===== config.mk =====
export PLATFORM = ihp-sg13g2
export DESIGN_NAME = reset_run_watchdog
export DESIGN_NICKNAME = d
export VERILOG_FILES = /design/src/rtl/reset_run_watchdog.sv
export SDC_FILE = /design/constraint.sdc
export NUM_CORES = 1
export LEC_CHECK = 0
export BUFFER_PORTS_ARGS = -buffer_cell sg13g2_buf_2
export CAP_MARGIN = 10
export CORE_UTILIZATION = 56
export CTS_CLUSTER_DIAMETER = 80
export CTS_CLUSTER_SIZE = 7
export DETAILED_ROUTE_END_ITERATION = 10
export PLACE_DENSITY = 0.8
export SLEW_MARGIN = 20
export SYNTH_ARGS = -nofsm -noshare
export SYNTH_HDL_FRONTEND = slang
export SYNTH_SLANG_ARGS = --single-unit

===== constraint.sdc =====
create_clock -name CLK -period 2.1 [get_ports CLK]
set_clock_uncertainty 0.2 [all_clocks]
set_input_delay 0.42 -clock CLK [delete_from_list [all_inputs] [get_ports CLK]]
set_output_delay 0.42 -clock CLK [all_outputs]
set_load 0.01 [all_outputs]

===== src/rtl/reset_run_watchdog.sv =====
// Reset stretcher and run watchdog for the simulation harness.
// Optional: define WDOG_FINISH_EN to report and $finish one cycle after a terminal state.
module reset_run_watchdog #(
    parameter int unsigned STRETCH    = 4,
    parameter int unsigned WDOG_LIMIT = 1000,
    parameter int unsigned CW         = 32
) (
    input  logic          CLK,
    input  logic          RST,
    input  logic          heartbeat,
    input  logic          done_req,
    output logic          rst_out_n,
    output logic          running,
    output logic          done_ack,
    output logic          timeout,
    output logic [1:0]    status,
    output logic [CW-1:0] cycle_count
);

    localparam int unsigned SCW = (STRETCH > 1) ? $clog2(STRETCH) : 1;
    localparam int unsigned IW  = $clog2(WDOG_LIMIT);

    localparam logic [SCW-1:0] S_LAST = SCW'(STRETCH - 1);
    localparam logic [IW-1:0]  I_LAST = IW'(WDOG_LIMIT - 1);

    typedef enum logic [2:0] {
        S_RESET,
        S_STRETCH,
        S_RUN,
        S_DONE,
        S_TIMEOUT
    } state_t;

    state_t         state;
    logic [SCW-1:0] stretch_cnt;
    logic [IW-1:0]  idle_cnt;

    always_ff @(posedge CLK or posedge RST) begin
        if (RST) begin
            state       <= S_RESET;
            stretch_cnt <= '0;
            idle_cnt    <= '0;
            rst_out_n   <= 1'b0;
            running     <= 1'b0;
            done_ack    <= 1'b0;
            timeout     <= 1'b0;
            status      <= 2'b00;
            cycle_count <= '0;
        end else begin
            case (state)
                S_RESET: begin
                    state       <= S_STRETCH;
                    stretch_cnt <= '0;
                end
                S_STRETCH: begin
                    if (stretch_cnt == S_LAST) begin
                        state     <= S_RUN;
                        rst_out_n <= 1'b1;
                        running   <= 1'b1;
                        status    <= 2'b10;
                    end else begin
                        stretch_cnt <= stretch_cnt + SCW'(1);
                    end
                end
                S_RUN: begin
                    if (cycle_count != '1)
                        cycle_count <= cycle_count + CW'(1);
                    // completion wins over expiry; a heartbeat only rescues from expiry
                    if (done_req) begin
                        state    <= S_DONE;
                        done_ack <= 1'b1;
                        running  <= 1'b0;
                        status   <= 2'b01;
                    end else if (heartbeat) begin
                        idle_cnt <= '0;
                    end else if (idle_cnt == I_LAST) begin
                        state   <= S_TIMEOUT;
                        timeout <= 1'b1;
                        running <= 1'b0;
                        status  <= 2'b11;
                    end else begin
                        idle_cnt <= idle_cnt + IW'(1);
                    end
                end
                S_DONE, S_TIMEOUT: begin
`ifdef WDOG_FINISH_EN
                    $display("reset_run_watchdog: status=%b cycle_count=%0d",
                             status, cycle_count);
                    $finish;
`else
                    state <= state;
`endif
                end
                default: state <= S_RESET;
            endcase
        end
    end

endmodule


# After elaboration in Yosys (flattened, before gate mapping)
# Cells that the tools add are included.
# word_totals
regBits	53
wordCells	58
output_inout_bits	38
# op_classes
addsub	3
reduce_logical	12
mux	19
eq_ne	12
bitwise_logic	3
# op_table
cell	n
32-bit by 1-bit adder with 32-bit output, second input constant	1
32-bit != test, second input constant	1
10-bit 2-to-1 mux	2
3-bit 2-to-1 mux	4
3-bit case mux with 4 select lines	1
4-bit AND reduction	3
10-bit by 1-bit adder with 10-bit output, second input constant	1
10-bit equality test, second input constant	1
2-bit 2-to-1 mux	5
2-bit case mux with 2 select lines	2
2-bit AND reduction	4
3-bit by 2-bit equality test with 1-bit output, second input constant	2
2-bit != test, second input constant	3
3-bit != test, second input constant	2
1-bit 2-to-1 mux	4
2-bit nonzero test	2
3-bit by 1-bit equality test with 1-bit output, second input constant	1
3-bit equality test, second input constant	1
3-bit logical NOT	1
1-bit inverter	3
3-bit AND reduction	1
2-bit by 1-bit adder with 2-bit output, second input constant	1
2-bit equality test, second input constant	1
1-bit case mux with 2 select lines	1
2-bit OR reduction	1

# Depth between registers and ports, before layout
# Gate-level depths: netlist of run 1.
# logic_depth
depth_word	5
mapped_depth	7
ltp_nobuf	5

# Least setup slack after synthesis of run 1
# OpenSTA, ideal clock, no wires.
# synth_path
path_type	flip-flop to flip-flop
start	reg cycle_count[2]
end	reg cycle_count[15]
setup_ns	0.122
t_required_ns	1.778
stages_incl_launch_ff	7
synth_period_minus_slack_ns	1.506
arrival_time_ns	1.184
slack_ns	0.594
n_path_buf	1
cell_sequence	dfrbpq_1 -> and4_1 -> and4_1 -> buf_2 -> and4_1 -> and3_1 -> mux2_1
# synth_between
elab_chain_len	2
word_cells_on_any_way	3
classes_between	1 x add/sub; 1 x eq/ne; 1 x reduce/logical
# synth_lines
item	line	source
start: declaration	17	output logic [CW-1:0] cycle_count
start signal: assignment	67	cycle_count <= cycle_count + CW'(1);
branches (longest 2 deep; another with 32-bit by 1-bit adder with 32-bit output)	n/a	
# Parallel ways; which one is timed is not known.
# A chain may end at the register's enable or synchronous reset.

# Worst setup path after layout of run 1
# layout_path
start	reg cycle_count[17]
end	reg cycle_count[3]
# layout_between
elab_chain_len	2
# layout_lines
item	line	source
32-bit != test	66	if (cycle_count != '1)
2-bit AND reduction (no source line)	n/a	
# Every way passes these cells.

==> results.toml, run 1 <==
[route]
wl_metal3_mm = 3.28
avgViaCountPerCell = 6.25
wl_metal4_um = 147
top_layer = "Metal4"
vias = 1962
first_pass_iters = 4
routedLengthmetal2_mm = 3.98
drtAntennaViolNets = 0
drt-total-wl_mm = 7.40
wire_per_inst_um = 23.6
drtIter0Drc = 102
remaining_drc_errors = 0

[timing]
fin_setup_tns_ns = 0
drv_fanout = 0
fin_crit_sh_pct = 82.0
setup_violations = 0
hold_viol = 0
finalMaxSlewViolations = 0
tightest_slew_ns = 0.304
max_freq_ghz = 0.581
rsz0062_at_grt = "no"
layout_min_cycle_time_ns = 1.72
fin_ws_ns = 0.378
max_slew_margin_pct = 87.9

[layout]
diodes = 0
areaGrowthSynthToFinish_pct = 13.1
nFillCells = 390
drive_above_1_share_pct = 16.6
nets = 317
utilization_pct = 66.2

[clock_network]
clkLatencyLatePin_ns = 0.24
cts_setup_buffers = 0
clk_pin_slew_ns = 0.05
hold_buffers = 0
cts_tree = "built"
clock_sink_count = 53
cts_max_level = 3
cts_buffer_depth = 2
cts_made_buffers = 9
cts_root_buf = "buf_4"
cts_resized = 0

[global_routing]
antenna_found_initial = 0
grt_usage_pct = 6.64
overflow = 0
grt_pass1_vias = 1942
grt_first_pass_wirelength_mm = 11.9
grt_max_degree = 9

[die]
dieHeight_um = 126
die_area_mm2 = 0.0158
taps = 0
core.rowCount = 23
core_area_mm2 = 0.00785
start_util_pct = 58.5
io_pins = 42
die_w_um = 126

[critical_path]
cp_max_fo = 6
worst_ep_required_time_ns = 2.01
critPathCaptureType = "flop"
start_kind = "flop"
worst_ep_arrival_time_ns = 1.63
crit_type = "flop to flop"

[pwr]
powerDensity_mw_per_mm2 = 349
ir_worst_vdd_mv = 3.76
power_leakage_uw = 0.189

[yosys]
ys_ff_latch = 53
syn_area_mm2 = 0.00459
synth-main-ff-cell = "dfrbpq_1"
yosysSeqAreaShare_pct = 56.5
ys_types = 27
syn_nets = 253
synth_area_leaders = "dfrbpq_1 57%, xnor2_1 6.0%, o21ai_1 4.1%, a21oi_1 3.8%, nand4_1 3.6%"
synthCells = 249
post-synth-top-count-cell = "dfrbpq_1"
postSynthAreaPerCell_um2 = 18.4
yosysWarnings = 1
synth_top_area_share_pct = 56.5
yosys.area.top_type = "dfrbpq_1"
ys_top_cells_by_count = "53 x dfrbpq_1, 21 x o21ai_1, 19 x a21oi_1, 19 x xnor2_1, 16 x nand2_1"

[run_status]
status = "finished clean"

[placed_design]
routabilityCongestion = 0.481
dp_worst_setup_slack_ns = 0.405
numPortBuffers = 41
dp_hpwl_mm = 5.61

[hold_path]
worstHoldPathType = "flop to flop"

[job]
max_cap_violations = 0
[layer usage]
layer   global-route usage, %  vias up
Metal1                      -     1056
Metal2                   17.5      870
Metal3                   9.89       36
Metal4                 0.0906        0
Metal5                      0        -
[layout by cell type (no fill, tap or decap)]
cell and n:
nor2b_1 2, nor4_2 2, nand4_1 15, or4_1 2
buf_1 19, and3_1 5, xnor2_1 19, and2_1 7
mux2_1 3, dfrbpq_1 53, inv_1 10, a21oi_1 19
buf_2 41, nand2_1 16, nand3_1 14, a21o_1 5
nor3_1 6, or2_1 2, buf_4 9, nor2_1 14
a22oi_1 1, nand3b_1 5, or3_1 1, nand2b_1 12
o21ai_1 21, xor2_1 4, and4_1 5, nor4_1 2
[cell type report]
type                    instances  area (um^2)  share of cell area (%)
flip-flops and latches         53         2600                    50.0
multi-input cells             182         1900                    36.6
repair buffers                 60          510                    9.81
clock buffers                   9          131                    2.51
inverters                       7         38.1                   0.733
clock inverters                 3         16.3                   0.314
[registers in the layout, summed over array words and instances (netlist names)]
signal and cells:
cycle_count 32, done_ack 1, running 1, rst_out_n 1
stretch_cnt 2, timeout 1, idle_cnt 10, state 3
status 2
[worst paths after layout]
kind                                        startpoint                     endpoint  slack [ns]  cells after the start
hold / removal                     timeout$_DFFE_PP0P_          timeout$_DFFE_PP0P_        0.09                      1
setup / recovery           cycle_count[17]$_DFFE_PP0P_   cycle_count[3]$_DFFE_PP0P_        0.38                      5
hold reg to reg                    timeout$_DFFE_PP0P_          timeout$_DFFE_PP0P_        0.09                      1
setup reg to reg           cycle_count[17]$_DFFE_PP0P_   cycle_count[3]$_DFFE_PP0P_        0.38                      5
max in group asynchronous                          RST        rst_out_n$_DFFE_PP0P_        0.90                      4
min in group asynchronous                          RST  cycle_count[30]$_DFFE_PP0P_        0.28                      2
[cells by family (layout without fill, tap and decap cells)]
logic type | Yosys count | in the layout | synth area share, %
AO/OA/AOI/OAI | 46 | 46 | 9.52
XOR/XNOR | 23 | 23 | 7.27
buffers and inverters | 14 | 79 | 2.02
flip-flops | 53 | 53 | 56.5
multiplexers | 3 | 3 | 1.19
AND/OR/NAND/NOR | 110 | 110 | 23.5
[report_power, final]
group,switching [uW],total (uW),internal (uW)
Clock,208,370,162
Sequential,16.2,1390,1370
Combinational,32.2,56.2,24.0
Total,256,1810,1560
[worst max-delay path: stages (launching register included)]
cell and delay (ns):
dfrbpq_1 0.24, nand4_1 0.31, nor4_2 0.27, nand4_1 0.32
nand4_1 0.14, xnor2_1 0.10
[per-stage QoR]
| step | hold slack (ns) | total power, uW | instances | instance area [um^2] |
|---|---|---|---|---|
| after floorplan | 0.0623 | 1440 | 249 | 4590 |
| after global placement | 0.0716 | 1460 | 302 | 5050 |
| after detailed placement | 0.0779 | 1460 | 302 | 5050 |
| after CTS | 0.0928 | 1830 | 314 | 5190 |
| after global routing | 0.111 | 1870 | 314 | 5190 |
| final | 0.0904 | 1810 | 314 | 5190 |
Power figures use the tool's default switching activity.
==> run 2: changes to the inputs <==
Clock period 2.1 ns to 1.6 ns, I/O delays scaled along.
==> results.toml, run 2 (synthesized netlist as in run 1, its figures left out) <==
[run_status]
status = "finished clean"

[layout]
largest_reg_flops = 32
top_regs = "cycle_count (32), idle_cnt (10), state (3)"
layout_common_cells = "49 x dfrbpq_1, 46 x buf_2, 32 x buf_1"
areaGrowthSynthToFinish_pct = 16.6
finalInstanceArea_mm2 = 0.00535
drive_above_1_share_pct = 19.9
diodes = 0
layout_commonest_cell = "dfrbpq_1"
largest-register = "cycle_count"
nets = 335

[placed_design]
dp_hpwl_mm = 5.98
numPortBuffers = 41
routabilityCongestion = 0.489
placed_area_mm2 = 0.00511

[route]
drtAntennaViolNets = 0
drtIter0Drc = 165
wl_metal3_mm = 3.33
wl_metal4_um = 99
first_pass_iters = 4
routedLengthmetal2_mm = 4.37
vias = 2046
drt-total-wl_mm = 7.80
avgViaCountPerCell = 6.16
wire_per_inst_um = 23.5
remaining_drc_errors = 0

[die]
taps = 0
die_area_mm2 = 0.0158
io_pins = 42
die_w_um = 126
dieHeight_um = 126
core_area_mm2 = 0.00785
core.rowCount = 23
start_util_pct = 58.5

[critical_path]
cp_slowest_cell = "and4_2"
start_kind = "flop"
cp_common_cell = "and4_1"
worst_ep_arrival_time_ns = 1.47
critPathCaptureType = "flop"
r2r_slack_ns = 0.04
rr_startpoint = "cycle_count[3]$_DFFE_PP0P_"
crit_type = "flop to flop"
r2r_cells = 6
crit_chain = "and4_1 > and4_2 > and4_1 > buf_2 > nand4_1 > xnor2_1"
worst_ep_required_time_ns = 1.51
cp_max_fo = 6
timing.rr.end = "cycle_count[28]$_DFFE_PP0P_"
max_stage_delay_ns = 0.23

[timing]
layout_min_cycle_time_ns = 1.56
tightest_slew_ns = 0.256
drv_fanout = 0
setup_violations = 0
fin_crit_sh_pct = 97.3
fin_setup_tns_ns = 0
rsz0062_at_grt = "yes"
hold_viol = 0
finalMaxSlewViolations = 0
max_slew_margin_pct = 89.8
max_freq_ghz = 0.642

[global_routing]
grt_first_pass_wirelength_mm = 12.6
overflow = 0
antenna_found_initial = 0
grt_usage_pct = 7.17
grt_max_degree = 9
grt_pass1_vias = 2058

[hold_path]
worstHoldPathType = "input port to flop"
hold_path_end = "status[1]$_DFFE_PP0P_"
hp-start = "done_req"
min_delay_path_depth = 2

[clock_network]
clock_sink_count = 53
cts_root_buf = "buf_4"
clkLatencyLatePin_ns = 0.23
cts_buffer_depth = 2
cts_made_buffers = 9
cts_tree = "built"
clk_pin_slew_ns = 0.05
cts_max_level = 3

[pwr]
ir_worst_vdd_mv = 3.61
power_leakage_uw = 0.183
powerDensity_mw_per_mm2 = 446

[job]
max_cap_violations = 0
run 2: cell types whose count changed in the layout (fill, tap and decap cells not counted), sizes merged:
| cell | delta |
|---|---|
| buf | +18 |
run 2: worst max-delay path, delay by kind of cell (launching register included):
family                 cells  cell delay [ns]
AND/OR/NAND/NOR            4             0.80
flip-flops                 1             0.21
XOR/XNOR                   1             0.12
buffers and inverters      1             0.11
run 2: layout make-up:
| type | instances | area [um^2] |
|---|---|---|
| flip-flops and latches | 53 | 2600 |
| fillers | 381 | 2490 |
| repair buffers | 78 | 650 |
| clock buffers | 9 | 131 |
| multi-input cells | 182 | 1910 |
| inverters | 7 | 39.9 |
| clock inverters | 3 | 16.3 |
run 2: power by group:
| group | internal (uW) | total [uW] | switching, uW |
|---|---|---|---|
| clock network | 213 | 485 | 272 |
| logic | 34.2 | 83.8 | 49.6 |
| registers | 1800 | 1820 | 17.5 |
run 2: routing by layer:
layer / up-vias / GRT usage [%] / share of wire, %
Metal1: 1089 / - / -
Metal2: 929 / 19.3 / 56
Metal3: 28 / 10.5 / 43
Metal4: 0 / 0 / 1.3
Metal5: - / 0 / 0
run 2: how the worst max path moves through the flow:
| stage | start | end | slack, ns | cells after the start |
|---|---|---|---|---|
| after floorplan | cycle_count[2]$_DFFE_PP0P_ | cycle_count[15]$_DFFE_PP0P_ | 0.09 | 6 |
| after global placement | cycle_count[3]$_DFFE_PP0P_ | cycle_count[24]$_DFFE_PP0P_ | 0.05 | 6 |
| after detailed placement | cycle_count[3]$_DFFE_PP0P_ | cycle_count[28]$_DFFE_PP0P_ | -0.003 | 6 |
| after CTS | cycle_count[3]$_DFFE_PP0P_ | cycle_count[24]$_DFFE_PP0P_ | 0.02 | 6 |
| after global routing | cycle_count[3]$_DFFE_PP0P_ | cycle_count[24]$_DFFE_PP0P_ | -0.01 | 6 |
| final | cycle_count[3]$_DFFE_PP0P_ | cycle_count[28]$_DFFE_PP0P_ | 0.04 | 6 |
run 2: what timing repair did:
action / CTS / global route
hold buffers: 0 / 0
hold endpoints to repair: 0 / 0
setup buffers: 0 / 9
endpoints found under the setup margin: 4 / 30
resized for setup: 1 / 12
pin swaps: 1 / 7
run 2: stage by stage:
| stage | utilization, % | power [uW] | std cells | worst slack, ns | hold WS, ns |
|---|---|---|---|---|---|
| after floorplan | - | 1880 | 249 | 0.0938 | 0.0623 |
| after global placement | 65.2 | 1920 | 311 | 0.0454 | 0.0716 |
| after detailed placement | 65.2 | 1930 | 311 | -0.00263 | 0.0837 |
| after CTS | 67.1 | 2400 | 323 | 0.0167 | 0.0503 |
| after global routing | 68.2 | 2470 | 332 | -0.0105 | 0.0356 |
| final | 68.2 | 2390 | 332 | 0.0432 | 0.0577 |
==> run 3: changes to the inputs <==
Settings changed: ABC_AREA from default to 1, CORE_UTILIZATION 56 to 57.
==> results.toml, run 3 <==
[run_status]
status = "complete, but fails checks"
violations = "setup timing"

[die]
core_area_mm2 = 0.00845
taps = 0
core.rowCount = 24
die_w_um = 129
die_area_mm2 = 0.0165
start_util_pct = 59.0
io_pins = 42
dieHeight_um = 129

[global_routing]
antenna_found_initial = 0
grt_max_degree = 9
grt_usage_pct = 8.51
grt_first_pass_wirelength_mm = 15.8
overflow = 0
grt_pass1_vias = 2596

[route]
vias = 2650
wire_per_inst_um = 20.2
drtAntennaViolNets = 0
avgViaCountPerCell = 5.49
routedLengthmetal2_mm = 5.27
wl_metal4_um = 621
remaining_drc_errors = 0
first_pass_iters = 4
drtIter0Drc = 243
drt-total-wl_mm = 9.74
wl_metal3_mm = 3.85

[yosys]
synth_top_area_share_pct = 52.1
synth_compound_area_share_pct = 4.44
synth.mux.area_fraction_pct = 0
yosys.area.top_type = "dfrbpq_1"
synth-main-ff-cell = "dfrbpq_1"
syn_area_mm2 = 0.00499
synthXorXnorAreaFrac_pct = 3.49
post-synth-top-count-cell = "nand2_1"
ys_top_cells_by_count = "96 x nand2_1, 53 x dfrbpq_1, 51 x inv_1"
ys_ff_latch = 53
synth_comb_area_leader = "simple AND/OR/NAND/NOR gates"
yosys.area_share.simple_pct = 32.6
ys_types = 22
yosysSeqAreaShare_pct = 52.1
postSynthAreaPerCell_um2 = 14.4
synthCells = 346
synth_area_leaders = "dfrbpq_1 52%, nand2_1 14%, nand3_1 6.6%, inv_1 5.6%, nor2_1 4.2%"
syn_nets = 350
yosysWarnings = 1

[critical_path]
cp_max_fo = 4
cp_top_family = "simple AND/OR/NAND/NOR gates"
max_stage_delay_ns = 0.20
worst_ep_arrival_time_ns = 2.24
cp_slowest_cell = "dfrbpq_2"
crit_type = "flop to flop"
critPathCaptureType = "flop"
crit_buf_inv = 3
crit_chain = "nand2_2 > nor3_2 > nand4_1 > nor3_2 > nand4_1 > buf_2 > nor3_2 > nand4_1 > nor3_2 > nand4_1 > nor3_2 > nand3_1 > buf_2 > buf_2 > nand2_1 > nand2_1 > nand2_1"
cp_common_cell = "nor3_2"
start_kind = "flop"
worst_ep_required_time_ns = 1.52

[layout]
nets = 482
layout_commonest_cell = "buf_1"
areaGrowthSynthToFinish_pct = 29.7
diodes = 0
largest-register = "cycle_count"
largest_reg_flops = 32
top_regs = "cycle_count (32), idle_cnt (10), state (3)"
finalInstanceArea_mm2 = 0.00646
drive_above_1_share_pct = 28.4
layout_common_cells = "76 x buf_1, 51 x inv_1, 50 x nand2_1, 50 x buf_2, 49 x dfrbpq_1"
nFillCells = 371

[timing]
rsz0062_at_grt = "yes"
setup_violations = 32
fin_ws_ns = -0.721
max_freq_ghz = 0.431
finalMaxSlewViolations = 0
whs_ns = 0.0863
fin_crit_sh_pct = 145
layout_min_cycle_time_ns = 2.32
tightest_slew_ns = 0.260
hold_viol = 0
max_slew_margin_pct = 89.6
drv_fanout = 0

[placed_design]
dp_hpwl_mm = 7.16
placed_area_mm2 = 0.00588
dp_worst_setup_slack_ns = -0.727
routabilityCongestion = 0.477
numPortBuffers = 41

[pwr]
power_leakage_uw = 0.161
ir_worst_vdd_mv = 8.92
fin_total_pwr_uw = 3360
powerDensity_mw_per_mm2 = 520

[clock_network]
cts_tree = "built"
cts_buffer_depth = 2
cts_made_buffers = 9
cts_max_level = 3
cts_root_buf = "buf_4"
clkLatencyLatePin_ns = 0.23
clk_pin_slew_ns = 0.05
clock_sink_count = 53

[job]
max_cap_violations = 0

[hold_path]
worstHoldPathType = "flop to flop"
[run 3: worst paths after layout]
check	from	endpoint	slack [ns]	cells past startpoint
worst max-delay path	cycle_count[1]$_DFFE_PP0P_	cycle_count[11]$_DFFE_PP0P_	-0.72	17
worst min-delay path	rst_out_n$_DFFE_PP0P_	rst_out_n$_DFFE_PP0P_	0.09	1
worst max register to register	cycle_count[1]$_DFFE_PP0P_	cycle_count[11]$_DFFE_PP0P_	-0.72	17
worst min register to register	rst_out_n$_DFFE_PP0P_	rst_out_n$_DFFE_PP0P_	0.09	1
max in group asynchronous	RST	cycle_count[9]$_DFFE_PP0P_	0.68	4
min in group asynchronous	RST	idle_cnt[8]$_DFFE_PP0P_	0.14	2
[run 3: metal layers]
metal	vias to the layer above	track usage, %	share of wire [%]
Metal4	0	0.317	6.4
Metal1	1412	-	-
Metal5	-	0	0
Metal2	1144	23.1	54
Metal3	94	12.0	40
[run 3: cell type report]
cell class | count | area, um^2 | share of cell area [%]
Sequential cell | 53 | 2600 | 40.3
Multi-Input combinational cell | 233 | 2250 | 34.7
Timing Repair Buffer | 130 | 1160 | 17.9
Inverter | 51 | 283 | 4.38
Clock buffer | 13 | 160 | 2.47
Clock inverter | 3 | 16.3 | 0.253
[run 3: kinds of logic after synthesis]
kind of cell    count (synthesis)
compound gates                 23
flops                          53
buf+inv                        60
xor+xnor                       12
simple gates                  198
[run 3: where the power goes]
part / switching, uW / internal [uW]
Clock: 289 / 241
Combinational: 401 / 286
Sequential: 72.0 / 2070
[run 3: per-stage QoR]
stage               util [%]  TNS, ns  instances
floorplan                  -   -25.14        346
global placement        69.5   -17.41        450
global route            76.5   -28.80        483
finish                  76.5   -22.08        483
CTS                     75.0   -21.57        484
detailed placement      69.5   -21.47        450
[run 3: worst reg2reg max path, delay by kind of cell (launching register included)]
family / cells / stage delay [ns]
buffers and inverters: 3 / 0.36
AND/OR/NAND/NOR: 14 / 1.46
flip-flops: 1 / 0.20
[run 3: repair_timing]
| item | 4_1_cts | 5_1_grt |
|---|---|---|
| pin swaps | 3 | 3 |
| setup buffers | 18 | 5 |
| setup endpoints to repair | 32 | 35 |
| hold buffers | 0 | 0 |
| resized for setup | 28 | 36 |
